===== src/rtl/logger_fifo_param.sv =====
// rtl/logger_fifo_param.sv - parametrised synchronous logger FIFO with flags and sticky errors
//
// Optional feature macro: LOGGER_TIMESTAMP_EN (timestamp capture per word, read_ts port)
//
// Ports:
//   clk, reset          single rising-edge clock, synchronous active-high reset
//   write_enable/data   writer side (capture front-end)
//   read_enable         reader request (UART transmit path)
//   read_data/valid     registered read word and its one-cycle strobe
//   full, empty         occupancy extremes
//   almost_full/empty   threshold flags from AF_MARGIN / AE_MARGIN
//   count               current occupancy, 0..DEPTH
//   overflow/underflow  sticky error flags, cleared by clear_errors
//   read_ts             timestamp of the read word (LOGGER_TIMESTAMP_EN only)
module logger_fifo_param #(
   parameter int DATA_W    = 32,
   parameter int DEPTH     = 16,
   parameter int AF_MARGIN = 2,
   parameter int AE_MARGIN = 2,
   parameter int TS_W      = 16
) (
   input  logic                       clk,
   input  logic                       reset,
   input  logic                       write_enable,
   input  logic [DATA_W-1:0]          write_data,
   input  logic                       read_enable,
   output logic [DATA_W-1:0]          read_data,
   output logic                       read_valid,
   output logic                       full,
   output logic                       empty,
   output logic                       almost_full,
   output logic                       almost_empty,
   output logic [$clog2(DEPTH+1)-1:0] count,
   output logic                       overflow,
   output logic                       underflow,
`ifdef LOGGER_TIMESTAMP_EN
   output logic [TS_W-1:0]            read_ts,
`endif
   input  logic                       clear_errors
);

   localparam int PTR_W = $clog2(DEPTH);
   localparam int CNT_W = $clog2(DEPTH + 1);
   localparam logic [CNT_W-1:0] FULL_LEVEL = CNT_W'(DEPTH);
   localparam logic [CNT_W-1:0] AF_LEVEL   = CNT_W'(DEPTH - AF_MARGIN);
   localparam logic [CNT_W-1:0] AE_LEVEL   = CNT_W'(AE_MARGIN);

   logic [DATA_W-1:0] mem [DEPTH];
   logic [PTR_W-1:0]  wr_ptr;
   logic [PTR_W-1:0]  rd_ptr;
   logic              wr_ok;
   logic              rd_ok;

   // Flags follow the registered count, so they lag an accepted operation by one edge.
   assign full         = (count == FULL_LEVEL);
   assign empty        = (count == '0);
   assign almost_full  = (count >= AF_LEVEL);
   assign almost_empty = (count <= AE_LEVEL);

   // A write into a full FIFO is still accepted when a read frees the head slot this cycle.
   assign rd_ok = read_enable & ~empty;
   assign wr_ok = write_enable & (~full | rd_ok);

   // Storage is deliberately not reset; stale contents are unreachable once pointers reset.
   always_ff @(posedge clk) begin
      if (!reset && wr_ok) begin
         mem[wr_ptr] <= write_data;
      end
   end

   always_ff @(posedge clk) begin
      if (reset) begin
         wr_ptr     <= '0;
         rd_ptr     <= '0;
         count      <= '0;
         read_data  <= '0;
         read_valid <= 1'b0;
         overflow   <= 1'b0;
         underflow  <= 1'b0;
      end else begin
         if (wr_ok) begin
            wr_ptr <= wr_ptr + 1'b1;
         end
         read_valid <= rd_ok;
         if (rd_ok) begin
            read_data <= mem[rd_ptr];
            rd_ptr    <= rd_ptr + 1'b1;
         end
         if (wr_ok && !rd_ok) begin
            count <= count + 1'b1;
         end else if (rd_ok && !wr_ok) begin
            count <= count - 1'b1;
         end
         // Set events take priority over a simultaneous clear.
         if (write_enable && full && !rd_ok) begin
            overflow <= 1'b1;
         end else if (clear_errors) begin
            overflow <= 1'b0;
         end
         if (read_enable && empty) begin
            underflow <= 1'b1;
         end else if (clear_errors) begin
            underflow <= 1'b0;
         end
      end
   end

`ifdef LOGGER_TIMESTAMP_EN
   logic [TS_W-1:0] ts_cnt;
   logic [TS_W-1:0] ts_mem [DEPTH];

   always_ff @(posedge clk) begin
      if (!reset && wr_ok) begin
         ts_mem[wr_ptr] <= ts_cnt;
      end
   end

   always_ff @(posedge clk) begin
      if (reset) begin
         ts_cnt  <= '0;
         read_ts <= '0;
      end else begin
         ts_cnt <= ts_cnt + 1'b1;
         if (rd_ok) begin
            read_ts <= ts_mem[rd_ptr];
         end
      end
   end
`endif

endmodule


===== config.mk =====
export PLATFORM = asap7
export DESIGN_NAME = logger_fifo_param
export DESIGN_NICKNAME = d
export VERILOG_FILES = /design/src/rtl/logger_fifo_param.sv
export SDC_FILE = /design/constraint.sdc
export NUM_CORES = 1
export LEC_CHECK = 0
export BUFFER_PORTS_ARGS = -buffer_cell BUFx4_ASAP7_75t_R
export CORE_AREA = 2.5 2.5 30.5 30.7
export CORNER = BC
export DETAILED_ROUTE_END_ITERATION = 10
export DIE_AREA = 0 0 33 33.2
export PLACE_DENSITY = 0.69
export SLEW_MARGIN = 0
export SYNTH_ARGS = -nofsm -noshare
export SYNTH_HDL_FRONTEND = slang
export SYNTH_SLANG_ARGS = --single-unit

===== constraint.sdc =====
# times in ps, capacitances in fF
create_clock -name clk -period 270 [get_ports clk]
set_clock_uncertainty 15 [all_clocks]
set_input_delay 27 -clock clk [delete_from_list [all_inputs] [get_ports clk]]
set_output_delay 27 -clock clk [all_outputs]
set_load 0.5 [all_outputs]

==> flow_metrics.py, run 1 <==
metrics = {
    "sta": {
        "max_freq_ghz": 3.75,
        "setup_viol": 0,
        "setup_tns_ps": 0,
        "rsz0062_at_grt": "false",
        "worstMarginPinSlew_ps": 126,
        "min_period_over_period_pct": 98.7,
        "report.final.slew_viol_count": 0,
        "finalHoldViolations": 0,
        "slew_headroom_pct": 60.7,
        "period_needed_ps": 266,
    },
    "drt": {
        "wl_per_cell_um": 2.70,
        "postRouteAntennaNets": 0,
        "via_per_inst": 8.01,
        "wl_m3_um": 4270,
        "wl_m4_um": 884,
        "wl_m2_um": 3350,
        "wl_um": 8650,
        "top_layer_used": "M5",
        "drt_first_pass_iters": 4,
        "drc": 0,
        "num_vias": 25701,
        "drt_iter0_markers": 543,
    },
    "grt": {
        "grt_first_pass_wirelength_um": 12900,
        "gr-usage-all-layers_pct": 9.14,
        "grt_pass1_vias": 22562,
        "grt_start_max_net_pins": 69,
        "grt_overflow": 0,
    },
    "critical_path": {
        "start_kind": "flop",
        "reg2reg_to": "mem[13][31]",
        "cp-end-kind": "flop",
        "path_class": "flop to flop",
        "required_ps": 326,
        "cp-startpoint": "count[4]",
        "cp.arrival_ps": 323,
        "worst_r2r_path_depth": 6,
        "r2r-start": "count[4]",
        "path_max_fanout": 28,
        "reg2reg_slack_ps": 4,
    },
    "layout": {
        "final_common_cell": "DFFHQNx1",
        "layout_common_cells": "DFFHQNx1 (556), AO21x1 (410), NAND2x1 (362)",
        "n_antenna_cell": 0,
        "layout-drive-gt1-share_pct": 30.9,
        "area_growth_pct": 6.51,
        "stdcell_count": 3209,
        "finalNetCount": 2968,
    },
    "clock_tree": {
        "cts_tree": "done",
        "numCtsBuffers": 29,
        "clkLatencyLatePin_ps": 78,
        "cts_root_buf": "BUFx8",
        "cts.sinks": 560,
        "clk_pin_slew_ps": 17,
        "htreeDepth": 1,
        "cts_buffer_depth": 3,
    },
    "synthesis": {
        "synthSimpleGateAreaFrac_pct": 21.1,
        "synth_comb_area_leader": "compound AO/OA/AOI/OAI gates",
        "synth-compound-area-share_pct": 26.1,
        "yosysUniqueCellTypes": 35,
        "synth_xor_area_share_pct": 0.296,
        "synth_ff_type": "DFFHQNx1",
        "synthesis.nets": 2894,
        "ys_async_sr_fraction_pct": 0,
        "syn_inst": 2856,
        "synth_fa_ha_area_share_pct": 0.0885,
        "ys_seq_area_share_pct": 43.1,
        "ys_warn_count": 1,
        "ys_ff_latch": 560,
        "synth_area_um2": 379,
        "syn-mean-instance-area_um2": 0.133,
    },
    "pwr": {
        "p_leak_nw": 276,
        "seqPwrFrac_pct": 43.8,
        "switchingPower_w": 0.00296,
        "p_int_w": 0.00703,
        "power_density_nw_per_um2": 24800,
        "comb_power_share_pct": 33.0,
        "vdd_drop_max_v": 0.00928,
        "switching_share_pct": 29.7,
        "pwr-share-clk_pct": 23.3,
    },
    "outcome": {
        "outcome": "complete, no violations",
    },
    "placed_design": {
        "place.detailed.hpwl_um": 5400,
        "place_congestion": 0.556,
        "dpl.cell_count": 3007,
        "io_buffers": 80,
    },
    "run": {
        "maxCapViolations": 0,
    },
    "min_path": {
        "worstHoldStart": "write_data[7]",
        "min_path_type": "input port to flop",
        "hold-path-endpoint": "mem[9][7]",
        "hold_depth": 5,
    },
    "die": {
        "core.rowCount": 103,
        "die_x_um": 33,
        "start_util_pct": 48.8,
        "core_um2": 776,
        "chipHeight_um": 33.2,
        "design.die.area_um2": 1100,
        "io_pins": 81,
    },
}
## power by group through the flow
stage	clock (W)	combinational, W	sequential (W)
floorplan	0	0.00269	0.00445
global placement	0	0.00317	0.00448
detailed placement	0	0.00319	0.00449
CTS	0.00233	0.00328	0.00438
global route	0.00241	0.00344	0.00439
finish	0.00232	0.00330	0.00437
## stage by stage
stage / hold WS (ps) / util (%) / power (W) / setup WS, ps / instance area [um2]
finish: 4.84 / 52.0 / 0.00999 / 3.59 / 403
global route: 2.44 / 52.0 / 0.0102 / 0.376 / 403
CTS: 1.24 / 51.9 / 0.00998 / 8.08 / 403
detailed placement: 19.1 / 49.0 / 0.00768 / 11.1 / 380
global placement: 18.8 / 49.0 / 0.00765 / 12.3 / 380
floorplan: 8.35 / - / 0.00714 / 0.672 / 379
## synthesized netlist by cell type, types with 19 or more instances
library cell	n	share of area, %
AO21x1	410	9.5
NOR2x1	226	5.2
OAI21x1	100	3.1
OA211x2	160	4.9
AO221x1	32	1.2
BUFx2	193	3.7
AND2x2	182	4.2
OA21x2	143	3.9
NAND2x1	363	8.4
BUFx6f	19	0.73
BUFx3	40	0.92
AOI221x1	64	3.4
OR3x1	69	1.6
INVx1	181	2.1
BUFx4f	25	0.77
DFFHQNx1	560	43
AND4x1	31	0.84
## area by class of cell
cell class	instances	area, um2
fill	3793	373
multi-input combinational	1822	181
sequential	560	163
timing repair buffer	336	31.7
clock buffer	46	11.5
inverter	181	7.95
tap	258	7.52
clock inverter	6	0.787
## routing by layer
layer	up-vias	global-route usage (%)
M7	-	0
M6	0	0
M5	0	1.15
M4	128	1.28
M3	1525	19.1
M2	14350	22.5
M1	9698	-
## critical path: stages, from the launching register on
cell      delay [ps]
DFFHQNx1          54
NOR2x1            26
NAND2x2           30
AND3x2            37
BUFx6f            18
NOR2x1            16
AO21x1            18
## worst max path at each step
stage                  endpoint  slack (ps)  cells after the start
global placement       count[3]          12                      8
global route         mem[3][28]         0.4                      8
finish              mem[13][31]           4                      6
CTS                   mem[0][2]           8                      8
floorplan              count[3]         0.7                      8
detailed placement     count[3]          11                      8
## kinds of logic after synthesis
group / count (synthesis)
AOI/OAI and AO/OA: 912
adders and majority gates: 2
buffers and inverters: 474
xor gates and xnor gates: 7
DFF: 560
and+or+nand+nor: 901
## flip-flops by register name, summed over array words and instances, names as in the netlist
signal      count
read_valid      1
wr_ptr          4
count           5
read_data      32
overflow        1
underflow       1
mem           512
rd_ptr          4
## repair_timing
| item | CTS | global route |
|---|---|---|
| setup buffers | 0 | 3 |
| endpoints found under the setup margin | 0 | 7 |
| gates resized for setup | 0 | 2 |
| hold endpoints to repair | 522 | 0 |
| hold buffers | 147 | 0 |
Power figures use the tool's default switching activity.
==> run 2, diff against run 1 <==
Settings changed: MAX_ROUTING_LAYER set to M5.
==> flow_metrics.py, run 2 (synthesized netlist as in run 1, its figures left out) <==
metrics = {
    "outcome": {
        "outcome": "complete, but fails checks",
        "violations": "negative setup slack",
    },
    "pwr": {
        "vdd_drop_max_v": 0.0102,
        "power_w": 0.0102,
        "p_leak_nw": 279,
        "power_density_nw_per_um2": 25200,
    },
    "min_path": {
        "min_path_type": "input port to flop",
        "hold-path-endpoint": "mem[9][10]",
        "hold_depth": 5,
        "worstHoldStart": "write_data[10]",
    },
    "sta": {
        "report.final.slew_viol_count": 0,
        "finalWorstSetupSlack_ps": -1.83,
        "hold_slack_ps": 5.37,
        "min_period_over_period_pct": 101,
        "setup_viol": 1,
        "period_needed_ps": 272,
        "slew_headroom_pct": 60.9,
        "worstMarginPinSlew_ps": 125,
        "finalHoldViolations": 0,
        "max_freq_ghz": 3.68,
        "setup_tns_ps": -1.83,
        "rsz0062_at_grt": "false",
    },
    "critical_path": {
        "required_ps": 324,
        "r2r-start": "rd_ptr[0]",
        "cp.arrival_ps": 326,
        "reg2reg_slack_ps": -2,
        "path_class": "flop to flop",
        "worst_r2r_path_depth": 7,
        "crit_family": "compound AO/OA/AOI/OAI gates",
        "crit_path_max_incr_delay_ps": 58,
        "crit_path_cell_trace": "BUFx3, INVx3, BUFx24, AO21x1, AOI221x1, AO221x1, OA211x2",
        "start_kind": "flop",
        "path_max_fanout": 86,
        "crit_path_top_delay_cell": "DFFHQNx3",
        "crit_buf_inv": 3,
        "reg2reg_to": "read_data[14]",
        "cp-end-kind": "flop",
        "cp-startpoint": "rd_ptr[0]",
    },
    "placed_design": {
        "io_buffers": 80,
        "place.detailed.hpwl_um": 5500,
        "pre_cts_ws_ps": 11.1,
        "place_congestion": 0.610,
    },
    "grt": {
        "grt_pass1_vias": 22912,
        "gr-usage-all-layers_pct": 12.1,
        "grtUsagem2_pct": 22.9,
        "grt_first_pass_wirelength_um": 13100,
        "grt_overflow": 0,
        "grt_use_m4_pct": 1.25,
        "grt_start_max_net_pins": 87,
        "m3_usage_pct": 19.5,
        "grt_busiest_layer": "M2",
    },
    "clock_tree": {
        "cts_root_buf": "BUFx8",
        "numCtsBuffers": 29,
        "cts.sinks": 560,
        "cts_tree": "done",
        "cts_buffer_depth": 3,
        "clkLatencyLatePin_ps": 81,
        "clk_pin_slew_ps": 15,
        "htreeDepth": 1,
    },
    "layout": {
        "final_common_cell": "DFFHQNx1",
        "post-route-util_pct": 52.2,
        "largest_reg_flops": 512,
        "seq_area_um2": 163,
        "fill_cells": 3803,
        "largest_register": "mem",
        "largestRegisters": "mem x512, read_data x32, count x5",
        "multiInputGateArea_um2": 181,
        "finalNetCount": 2977,
        "layout_common_cells": "DFFHQNx1 (555), AO21x1 (410), NAND2x1 (363)",
        "layout-drive-gt1-share_pct": 31.1,
        "n_antenna_cell": 0,
        "area_growth_pct": 7.03,
    },
    "drt": {
        "wl_um": 8770,
        "drt_first_pass_iters": 4,
        "wl_per_cell_um": 2.72,
        "drc": 0,
        "drt_iter0_markers": 611,
        "via_per_inst": 7.96,
        "num_vias": 25608,
        "postRouteAntennaNets": 0,
    },
    "die": {
        "chipHeight_um": 33.2,
        "die_x_um": 33,
        "start_util_pct": 48.8,
        "design.die.area_um2": 1100,
        "core_um2": 776,
        "core.rowCount": 103,
        "io_pins": 81,
    },
    "run": {
        "maxCapViolations": 0,
    },
}
run 2: cell count changes in the layout (fill, tap and decap cells not counted), sizes merged:
cell / delta
BUF: +11
CKINVDC: -1
INV: -1
run 2: where the power goes:
part	switching, W	leakage (nW)	internal [W]
Combinational	0.00151	188	0.00182
Sequential	0.000343	77.8	0.00404
Clock	0.00112	13.2	0.00138
run 2: timing repair:
action	in CTS	in global routing
endpoints found under the hold margin	523	0
setup endpoints to repair	0	30
setup buffers	0	13
gates resized for setup	0	3
hold buffers	142	0
run 2: worst max path at each step:
stage                          to  slack, ps  depth (start not counted)
global placement       mem[11][0]         13                          7
finish              read_data[14]         -2                          7
floorplan                count[3]        0.7                          8
CTS                     mem[2][3]          3                          8
global route            mem[2][3]        0.1                          7
detailed placement     mem[11][1]         11                          7
run 2: routing by layer:
| layer | up-vias | part of all wire (%) | wire, um |
|---|---|---|---|
| M7 | - | 0 | 0 |
| M4 | 101 | 9.5 | 835 |
| M1 | 9716 | - | - |
| M3 | 1356 | 50 | 4350 |
| M2 | 14435 | 39 | 3460 |
| M6 | 0 | 0 | 0 |
| M5 | 0 | 1.4 | 126 |
run 2: cell type report:
cell class | instances | area share [%]
clock buffer | 48 | 3.22
timing repair buffer | 345 | 8.05
inverter | 181 | 1.96
sequential | 560 | 40.3
tap | 258 | 1.86
clock inverter | 4 | 0.0899
multi-input combinational | 1822 | 44.5
run 2: metrics by stage:
step,cell area [um2],cells
after floorplan,379,2856
after global placement,380,3011
after detailed placement,380,3011
after CTS,404,3205
after global routing,405,3218
final,405,3218
run 2: worst min-delay path, stage by stage:
cell    delay (ps)
BUFx2           10
BUFx2           12
BUFx4           17
BUFx2           25
AO21x1          21
==> run 3, diff against run 2 <==
Settings changed: ABC_AREA set to 1, CORE_AREA 2.5 2.5 30.5 30.7 to 2.5 2.5 30 30.2, CTS_BUF_LIST set to BUFx4_ASAP7_75t_R, DIE_AREA 0 0 33 33.2 to 0 0 32.5 32.7.
==> flow_metrics.py, run 3 <==
metrics = {
    "clock_tree": {
        "clkLatencyLatePin_ps": 81,
        "cts_buffer_depth": 3,
        "htreeDepth": 3,
        "cts.sinks": 560,
        "clk_pin_slew_ps": 14,
        "cts_root_buf": "BUFx4",
        "cts_tree": "done",
        "numCtsBuffers": 97,
    },
    "synthesis": {
        "synth_most_common_cell": "AO21x1",
        "syn-mean-instance-area_um2": 0.129,
        "ys_async_sr_fraction_pct": 0,
        "netlist_top_cells_area": "DFFHQNx1 (45%), AO21x1 (17%), OA21x2 (16%)",
        "ys_ff_latch": 560,
        "synth_common_cells": "AO21x1 (714), OA21x2 (569), DFFHQNx1 (560), NAND2x1 (517), BUFx2 (199)",
        "synth_top_area_share_pct": 44.7,
        "synthesis.nets": 2863,
        "synth_comb_area_leader": "compound AO/OA/AOI/OAI gates",
        "syn_inst": 2825,
        "synth_top_cell_by_area": "DFFHQNx1",
        "synth_ff_type": "DFFHQNx1",
        "ys_warn_count": 1,
        "ys_seq_area_share_pct": 44.7,
        "synth_fa_ha_area_share_pct": 0.0558,
        "synthSimpleGateAreaFrac_pct": 14.7,
        "yosysUniqueCellTypes": 22,
        "synth-compound-area-share_pct": 33.8,
        "synth_area_um2": 366,
        "synth_xor_area_share_pct": 0.0877,
    },
    "drt": {
        "via_per_inst": 7.84,
        "wl_m4_um": 873,
        "drc": 0,
        "drt_first_pass_iters": 6,
        "wl_m3_um": 4170,
        "wl_um": 8690,
        "drt_iter0_markers": 529,
        "num_vias": 26028,
        "wl_m2_um": 3480,
        "wl_per_cell_um": 2.62,
        "postRouteAntennaNets": 0,
    },
    "min_path": {
        "worstHoldStart": "write_data[8]",
        "min_path_type": "input port to flop",
    },
    "critical_path": {
        "worst_r2r_path_depth": 11,
        "path_max_fanout": 21,
        "r2r-start": "count[3]",
        "cp.arrival_ps": 323,
        "reg2reg_slack_ps": 2,
        "start_kind": "flop",
        "cp-startpoint": "count[3]",
        "required_ps": 325,
        "path_class": "flop to flop",
        "reg2reg_to": "mem[13][18]",
        "cp-end-kind": "flop",
        "crit_path_end": "mem[13][18]",
    },
    "sta": {
        "finalWorstSetupSlack_ps": 1.62,
        "finalHoldViolations": 0,
        "min_period_over_period_pct": 99.4,
        "rsz0062_at_grt": "true",
        "worstMarginPinSlew_ps": 107,
        "slew_headroom_pct": 66.4,
        "max_freq_ghz": 3.73,
        "setup_tns_ps": 0,
        "period_needed_ps": 268,
        "report.final.slew_viol_count": 0,
        "setup_viol": 0,
    },
    "placed_design": {
        "place_congestion": 0.602,
        "dpl.cell_count": 3020,
        "place.detailed.hpwl_um": 5210,
        "io_buffers": 80,
        "pre_cts_ws_ps": -2.70,
    },
    "die": {
        "chipHeight_um": 32.7,
        "start_util_pct": 48.9,
        "core.rowCount": 101,
        "die_x_um": 32.5,
        "design.die.area_um2": 1060,
        "core_um2": 748,
        "io_pins": 81,
    },
    "layout": {
        "largestRegisters": "mem x512, read_data x32, count x5",
        "stdcell_count": 3321,
        "finalNetCount": 3055,
        "layout-drive-gt1-share_pct": 36.1,
        "n_antenna_cell": 0,
        "largest_register": "mem",
        "layout_common_cells": "AO21x1 (714), OA21x2 (569), DFFHQNx1 (557)",
        "area_growth_pct": 10.3,
        "largest_reg_flops": 512,
        "final_common_cell": "AO21x1",
    },
    "grt": {
        "grt_overflow": 0,
        "grt_start_max_net_pins": 69,
        "grt_first_pass_wirelength_um": 12900,
        "grt_pass1_vias": 23464,
        "gr-usage-all-layers_pct": 12.0,
    },
    "pwr": {
        "switching_share_pct": 28.8,
        "comb_power_share_pct": 29.7,
        "power_density_nw_per_um2": 22100,
        "p_leak_nw": 288,
        "seqPwrFrac_pct": 43.9,
        "vdd_drop_max_v": 0.00742,
        "switchingPower_w": 0.00257,
        "pwr-share-clk_pct": 26.4,
        "p_int_w": 0.00634,
    },
    "run": {
        "maxCapViolations": 0,
    },
    "outcome": {
        "outcome": "complete, no violations",
    },
}
-- run 3: cell types whose count changed after synthesis, moves of 31 or more --
cell      before  now
OA21x2       143  569
AO21x1       410  714
NOR2x1       226   49
AND2x2       182    8
OA211x2      160    0
NAND2x1      363  517
INVx1        181   98
OAI21x1      100   21
OR3x1         69    0
AOI221x1      64    0
AO221x1       32    0
AND4x1        31    0
-- run 3: layer usage --
layer | part of all wire (%) | GRT usage (%)
M2 | 40 | 22.4
M3 | 48 | 18.7
M4 | 10 | 1.89
M5 | 2.0 | 1.81
M6 | 0 | -
M7 | 0 | -
-- run 3: worst max-delay path, stage by stage (launching register included) --
cell and delay, ps:
DFFHQNx1 45, NAND2x2 16, NOR2x1 10, NAND2x1 14, OAI21x1 17, NOR2x2 13
AND3x1 21, BUFx6f 17, NAND2x2 15, BUFx12f 20, NAND2x1 16, OA21x2 17
-- run 3: final cells by class --
cell class | instances | area, um2
fillers | 3757 | 345
multi-input cells | 1915 | 179
inverters | 99 | 4.42
flip-flops and latches | 560 | 163
repair buffers | 344 | 34.6
well taps | 253 | 7.38
clock inverters | 11 | 0.656
clock buffers | 139 | 14.2
-- run 3: per-stage QoR --
stage	utilization [%]	hold slack, ps	total power, W	cell area, um2
after global placement	50.1	29.0	0.00657	375
after global routing	53.9	0.693	0.00915	403
after CTS	53.4	0.120	0.00891	399
after floorplan	-	17.6	0.00613	366
after detailed placement	50.1	29.0	0.00659	375
final	53.9	6.54	0.00890	403
-- run 3: what timing repair did --
item                       CTS  global route
setup endpoints to repair    1           161
hold buffers               132             0
gates resized for setup      1            40
pin swaps                    0            12
setup buffers                0             9
gates cloned                 0            10
hold endpoints to repair   527             0
-- run 3: cells by family (layout without fill, tap and decap cells) --
| kind of cell | Yosys count | count (layout) |
|---|---|---|
| and+or+nand+nor | 603 | 603 |
| xor gates and xnor gates | 2 | 2 |
| adders and majority gates | 1 | 1 |
| DFF | 560 | 560 |
| buffers and inverters | 350 | 593 |
| AOI/OAI and AO/OA | 1309 | 1309 |
-- run 3: worst min path at each step --
stage	to	slack, ps	depth (start not counted)
floorplan	mem[11][0]	18	1
global placement	mem[14][15]	29	2
detailed placement	mem[13][17]	29	2
CTS	mem[14][29]	0.1	5
global route	mem[6][8]	0.7	5
finish	mem[7][8]	7	5
-- run 3: power by group through the flow --
stage	Sequential, W	Clock (W)	Combinational, W
6_report	0.00391	0.00235	0.00264
5_1_grt	0.00393	0.00247	0.00275
4_1_cts	0.00391	0.00236	0.00264
3_5_place_dp	0.00402	0	0.00258
3_3_place_gp	0.00401	0	0.00256
2_1_floorplan	0.00400	0	0.00213
